File: src/rtl/squid_pkg.sv
// Shared SQUID types and constants.
// Provides the weight / virtual-parity element types, the slot-state
// encoding used by the weight unpacker, the default-geometry slot struct
// and a helper that normalises an incoming lane count.
package squid_pkg;

    localparam int W_BITS   = 6;
    localparam int VP_BITS  = 4;
    localparam int SLOT_WPL = 8;

    typedef logic [W_BITS-1:0]  weight_t;
    typedef logic [VP_BITS-1:0] vp_t;

    // Buffer occupancy, encoded as {cur_v, nxt_v}; 2'b01 is illegal.
    typedef enum logic [1:0] {
        ST_EMPTY = 2'b00,
        ST_ONE   = 2'b10,
        ST_TWO   = 2'b11
    } slot_state_e;

    // One buffered memory line at the default geometry.
    typedef struct packed {
        weight_t [SLOT_WPL-1:0]          weight;
        vp_t     [SLOT_WPL-1:0]          vp;
        logic [$clog2(SLOT_WPL+1)-1:0]   nvalid;
        logic                            last;
    } squid_slot_t;

    // A lane count of 0 or above the line width means "the whole line".
    function automatic int unsigned norm_nvalid(input int unsigned n, input int unsigned wpl);
        return ((n == 0) || (n > wpl)) ? wpl : n;
    endfunction

endpackage

File: src/rtl/squid_lane_sel.sv
// Combinational lane selector for the SQUID weight unpacker.
// Picks lane idx_i out of the current line and forces the result to zero
// when the slot is not valid, so downstream never sees stale data.
// Ports:
//   valid_i   current slot holds a line
//   idx_i     lane to present
//   weight_i  all lane weights of the current line
//   vp_i      all lane parity nibbles of the current line
//   weight_o  selected weight (0 when invalid)
//   vp_o      selected parity (0 when invalid)
module squid_lane_sel
    import squid_pkg::*;
#(
    parameter int WPL   = 8,
    parameter int IDX_W = $clog2(WPL)
)
(
    input  logic                 valid_i,
    input  logic [IDX_W-1:0]     idx_i,
    input  weight_t [WPL-1:0]    weight_i,
    input  vp_t     [WPL-1:0]    vp_i,
    output logic [W_BITS-1:0]    weight_o,
    output logic [VP_BITS-1:0]   vp_o
);

    always_comb begin
        weight_o = '0;
        vp_o     = '0;
        if (valid_i) begin
            weight_o = weight_i[idx_i];
            vp_o     = vp_i[idx_i];
        end
    end

endmodule

File: src/rtl/squid_weight_unpacker.sv
// SQUID weight unpacker: turns packed memory lines (WPL weights plus WPL
// virtual-parity nibbles) into a one-pair-per-cycle valid/ready stream for
// the first-level decoder. Two line slots (CUR being serialised, NXT
// prefetched) give 1 weight/clk with no bubble at line boundaries.
// Ports:
//   clk, rst                      clock, async active-high reset
//   line_valid_i / line_ready_o   input line handshake (ready = NXT empty)
//   line_weight_i, line_vp_i      lane k at [k*6 +: 6] / [k*4 +: 4]
//   line_nvalid_i                 lanes used (0 or >WPL means WPL)
//   line_last_i                   final line of the tensor
//   out_valid_o / out_ready_i     output handshake
//   weight_o, vp_o, idx_o         current lane (all zero when not valid)
//   last_o                        last lane of a last line
// Optional: define SQUID_UNPACK_PERF_EN to add stall_cnt_o (valid but
// not-ready cycles) and line_cnt_o (lines accepted), both 32-bit wrapping.
module squid_weight_unpacker
    import squid_pkg::*;
#(
    parameter  int WPL   = 8,
    localparam int IDX_W = $clog2(WPL),
    localparam int CNT_W = $clog2(WPL+1)
)
(
    input  logic                   clk,
    input  logic                   rst,
    input  logic                   line_valid_i,
    output logic                   line_ready_o,
    input  logic [WPL*W_BITS-1:0]  line_weight_i,
    input  logic [WPL*VP_BITS-1:0] line_vp_i,
    input  logic [CNT_W-1:0]       line_nvalid_i,
    input  logic                   line_last_i,
    output logic                   out_valid_o,
    input  logic                   out_ready_i,
    output logic [W_BITS-1:0]      weight_o,
    output logic [VP_BITS-1:0]     vp_o,
    output logic [IDX_W-1:0]       idx_o,
    output logic                   last_o
`ifdef SQUID_UNPACK_PERF_EN
    ,
    output logic [31:0]            stall_cnt_o,
    output logic [31:0]            line_cnt_o
`endif
);

    typedef struct packed {
        weight_t [WPL-1:0]  weight;
        vp_t     [WPL-1:0]  vp;
        logic [CNT_W-1:0]   nvalid;
        logic               last;
    } slot_t;

    slot_state_e       state_q;
    slot_t             cur_q;
    slot_t             nxt_q;
    slot_t             in_slot;
    logic [IDX_W-1:0]  idx_q;
    logic              cur_v;
    logic              nxt_v;
    logic              accept;
    logic              fire;
    logic              at_end;
    logic              retire;

    assign cur_v = state_q[1];
    assign nxt_v = state_q[0];

    // Incoming line with its lane count already normalised.
    always_comb begin
        in_slot        = '0;
        in_slot.weight = line_weight_i;
        in_slot.vp     = line_vp_i;
        in_slot.nvalid = CNT_W'(norm_nvalid(32'(line_nvalid_i), WPL));
        in_slot.last   = line_last_i;
    end

    // Ready depends only on registered occupancy, never on out_ready_i.
    assign line_ready_o = !nxt_v;
    assign accept       = line_valid_i && line_ready_o;
    assign fire         = cur_v && out_ready_i;
    assign at_end       = (CNT_W'(idx_q) == (cur_q.nvalid - CNT_W'(1)));
    assign retire       = fire && at_end;

    // Slot FSM: a retiring CUR is refilled from NXT first, otherwise from a
    // line accepted on the same edge, so back-to-back lines never bubble.
    always_ff @(posedge clk or posedge rst) begin
        if (rst) begin
            state_q <= ST_EMPTY;
            cur_q   <= '0;
            nxt_q   <= '0;
            idx_q   <= '0;
        end else begin
            case (state_q)
                ST_EMPTY: begin
                    if (accept) begin
                        cur_q   <= in_slot;
                        idx_q   <= '0;
                        state_q <= ST_ONE;
                    end
                end
                ST_ONE: begin
                    if (retire) begin
                        idx_q <= '0;
                        if (accept) begin
                            cur_q <= in_slot;
                        end else begin
                            state_q <= ST_EMPTY;
                        end
                    end else begin
                        if (fire) begin
                            idx_q <= idx_q + IDX_W'(1);
                        end
                        if (accept) begin
                            nxt_q   <= in_slot;
                            state_q <= ST_TWO;
                        end
                    end
                end
                ST_TWO: begin
                    if (retire) begin
                        idx_q   <= '0;
                        cur_q   <= nxt_q;
                        state_q <= ST_ONE;
                    end else if (fire) begin
                        idx_q <= idx_q + IDX_W'(1);
                    end
                end
                default: begin
                    state_q <= ST_EMPTY;
                    idx_q   <= '0;
                end
            endcase
        end
    end

    squid_lane_sel #(
        .WPL   (WPL),
        .IDX_W (IDX_W)
    ) u_lane_sel (
        .valid_i  (cur_v),
        .idx_i    (idx_q),
        .weight_i (cur_q.weight),
        .vp_i     (cur_q.vp),
        .weight_o (weight_o),
        .vp_o     (vp_o)
    );

    assign out_valid_o = cur_v;
    assign idx_o       = cur_v ? idx_q : '0;
    assign last_o      = cur_v && cur_q.last && at_end;

`ifdef SQUID_UNPACK_PERF_EN
    // Free-running wrapping counters.
    always_ff @(posedge clk or posedge rst) begin
        if (rst) begin
            stall_cnt_o <= '0;
            line_cnt_o  <= '0;
        end else begin
            if (cur_v && !out_ready_i) begin
                stall_cnt_o <= stall_cnt_o + 32'd1;
            end
            if (accept) begin
                line_cnt_o <= line_cnt_o + 32'd1;
            end
        end
    end
`endif

endmodule

File: config.mk
export PLATFORM = asap7
export DESIGN_NAME = squid_weight_unpacker
export DESIGN_NICKNAME = d
export VERILOG_FILES = /design/src/rtl/squid_pkg.sv /design/src/rtl/squid_lane_sel.sv /design/src/rtl/squid_weight_unpacker.sv
export SDC_FILE = /design/constraint.sdc
export NUM_CORES = 1
export LEC_CHECK = 0
export BUFFER_PORTS_ARGS = -buffer_cell BUFx3_ASAP7_75t_R
export CAP_MARGIN = 40
export CORE_ASPECT_RATIO = 1.4
export CORE_MARGIN = 1
export CORE_UTILIZATION = 30
export CORNER = BC
export DETAILED_ROUTE_END_ITERATION = 10
export SLEW_MARGIN = 10
export SYNTH_ARGS = -nofsm -noshare
export SYNTH_HDL_FRONTEND = slang
export SYNTH_SLANG_ARGS = --single-unit
File: constraint.sdc
# times in ps, capacitances in fF
create_clock -name clk -period 1280 [get_ports clk]
set_clock_uncertainty 10 [all_clocks]
set_input_delay 256 -clock clk [delete_from_list [all_inputs] [get_ports clk]]
set_output_delay 256 -clock clk [all_outputs]
set_load 3 [all_outputs]
==> summary.md <==
| Metric | Value |
|---|---|
| Final worst setup slack | `649 ps` |
| Clk pwr share | `16.8%` |
| Crit path arrival time | `365 ps` |
| Slew Viols, Final | `0` |
| Starting density of the core | `30.3%` |
| First-pass GRT wire length | `5610 µm` |
| CTS H-Tree Depth | `4` |
| Die Y | `29.0 µm` |
| Outcome | `finished, final reports clean` |
| ANT nets after route | `0` |
| Worst R2R Start | `idx_q[2]` |
| Fraction of registers with async set or reset after synthesis | `100%` |
| TritonRoute pass-1 iters | `4` |
| Relative slew slack | `15.8%` |
| Synth Flop Type | `DFFASRHQNx1` |
| Pint | `0.857 mW` |
| Fmax | `1590 MHz` |
| DRT M2 WL | `1380 µm` |
| Gpl congestion | `0.543` |
| Io pins | `105` |
| Worst skew pair latency | `61 ps` |
| GRT Total Usage | `7.17%` |
| Resized cells post-CTS | `0` |
| Critical path class | `reg2out` |
| CTS tree | `built` |
| Largest net degree at the start of global routing | `106` |
| Worst-Margin Slew | `269 ps` |
| Syn_area_per_cell | `0.142 µm²` |
| Mapped Cells | `1095` |
| Routed via count | `11000` |
| Worst slack at placement | `714 ps` |
| Vias in the first global route | `9940` |
| Number of synthesis warnings | `1` |
| Proportion of layout cells with a drive suffix above 1 | `18.5%` |
| Register area share after synthesis | `42.6%` |
| Die area | `616 µm²` |
| Clock sinks | `175` |
| Ant. Diodes | `0` |
| Detail Placement HPWL | `2430 µm` |
| M3 routed WL | `1870 µm` |
| Crit share post-route | `49.3%` |
| DR iter-0 viols | `315` |
| Setup Fix Bufs, Post-CTS | `0` |
| Library cells used by synthesis | `35` |
| Synthesized area | `156 µm²` |
| Final Routed Wirelength | `3660 µm` |
| Final Hold Vio Count | `0` |
| Root buffer cell | `BUFx8` |
| Hold Path Class | `reg2reg` |
| Global route overflow | `0` |
| Power per cell area | `7840 mW/mm²` |
| Post-route DRC | `0` |
| Max VDD drop | `2.35 mV` |
| Yosys reg bits | `175` |
| Crit-path max FO | `31` |
| # rows | `99` |
| WP data required | `1014 ps` |
| Element type at the critical path start | `flop` |
| Crit. End Element | `primary output` |
| Max-capacitance violation count | `0` |
| Highest routed layer | `M5` |
| Clock-pin slew of the registers on the worst-case setup and hold paths | `11 ps` |
| Sw Pwr | `0.556 mW` |
| Post-route minimum period | `631 ps` |
| CTS buffer count | `17` |
| Core area | `514 µm²` |
| Unrepaired setup endpoints after global routing | `no` |
| Logic pwr share | `49.7%` |
| Via density per instance | `7.28` |
| Crit path to | `last_o` |
| FF-to-FF End | `nxt_q[61]` |
| Sw Ratio | `39.4%` |
| Setup_tns | `0 ps` |
| Lkg Pwr | `86.3 nW` |
| Reg2Reg Depth | `6` |
| Reg-to-reg slack, setup | `778 ps` |
| PortBufs | `104` |
| Final #Nets | `1389` |
| CP Launch Point | `idx_q[2]` |
| CTS Buffer Depth | `2` |
| # setup viols final | `0` |
| WL M4 | `241 µm` |
| Flop pwr share | `33.5%` |
| Routed WL per cell | `2.42 µm` |
| Syn-to-layout area delta | `15.7%` |
| Cts hold-fix bufs | `0` |
| Die X | `21.3 µm` |
state kept, by name (all words and copies together), names as in the netlist:
register / flops
cur_q: 85
idx_q: 3
nxt_q: 85
state_q: 2
kinds of logic (layout without fill, tap and decap cells):
group / after synthesis / in the layout / share of synthesized area, %
AO/OA/AOI/OAI: 394 / 394 / 31.5
XOR/XNOR: 3 / 3 / 0.328
buffers and inverters: 255 / 299 / 10.4
flip-flops: 175 / 175 / 42.6
other: 1 / 175 / 0.0281
AND/OR/NAND/NOR: 267 / 267 / 15.1
cells in the final DEF (no fill, tap or decap), types with 19 or more instances in the layout:
master       instances
BUFx3              111
AO21x1             150
TIEHIx1            175
AO21x2              19
INVx1              140
AOI22x1             82
DFFASRHQNx1        175
OA211x2             42
OR3x1              103
NOR2x1              86
AOI211x1            82
NAND2x1             44
BUFx16f             27
how the worst min path moves through the flow:
stage | from | to | slack [ps] | cells after the start
final | nxt_q[20] | nxt_q[20] | 30 | 1
after global routing | nxt_q[70] | nxt_q[70] | 31 | 1
after CTS | nxt_q[63] | nxt_q[63] | 30 | 1
after detailed placement | nxt_q[63] | nxt_q[63] | 30 | 1
after global placement | nxt_q[12] | nxt_q[12] | 29 | 1
after floorplan | nxt_q[0] | nxt_q[0] | 28 | 1
per-layer routing:
| metal | up-vias | global-route usage, % |
|---|---|---|
| M7 | - | 0 |
| M6 | 0 | 0 |
| M5 | 0 | 2.56 |
| M4 | 82 | 1.67 |
| M3 | 510 | 14.8 |
| M2 | 6382 | 16.0 |
| M1 | 4020 | - |
cell type report:
class | instances | area, µm²
Clock buffer | 24 | 6.50
Tap cell | 198 | 5.77
Sequential cell | 175 | 66.3
Clock inverter | 8 | 0.612
Tie cell | 175 | 7.65
Inverter | 142 | 6.25
Fill cell | 2324 | 334
Timing Repair Buffer | 125 | 13.8
Multi-Input combinational cell | 664 | 73.4
stage by stage:
stage               total power [mW]  utilization [%]  hold slack (ps)  std cells  cell area, µm²
floorplan                       1.07                -             28.4       1269             163
global placement                1.16             33.0             29.4       1467             169
detailed placement              1.19             33.6             29.7       1477             173
CTS                             1.42             35.0             29.9       1509             180
global route                    1.46             35.1             30.6       1511             180
finish                          1.41             35.1             29.7       1511             180
power by group through the flow:
| stage | combinational [mW] | clock (mW) | sequential, mW |
|---|---|---|---|
| 2_1_floorplan | 0.617 | 0 | 0.457 |
| 3_3_place_gp | 0.677 | 0 | 0.480 |
| 5_1_grt | 0.739 | 0.246 | 0.481 |
| 3_5_place_dp | 0.706 | 0 | 0.479 |
| 6_report | 0.702 | 0.238 | 0.473 |
| 4_1_cts | 0.709 | 0.239 | 0.474 |
cell usage after synthesis (17+ instances only):
cell	instances	share of area, %
OR3x1	104	5.8
AOI211x1	82	9.2
INVx1	141	4.0
AO21x2	18	1.2
BUFx2	84	3.9
AOI22x1	82	7.7
AND3x1	17	0.95
BUFx3	18	1.0
AO21x1	151	8.5
OA211x2	42	3.1
NOR2x1	86	4.8
DFFASRHQNx1	175	43
NAND2x1	45	2.5
worst max-delay path, cell delays in order (launching register included):
cell,delay (ps)
DFFASRHQNx1,83
INVx2,35
OA211x2,44
AO221x2,57
AND2x2,36
AND3x1,15
BUFx3,16
Power figures use the tool's default switching activity.
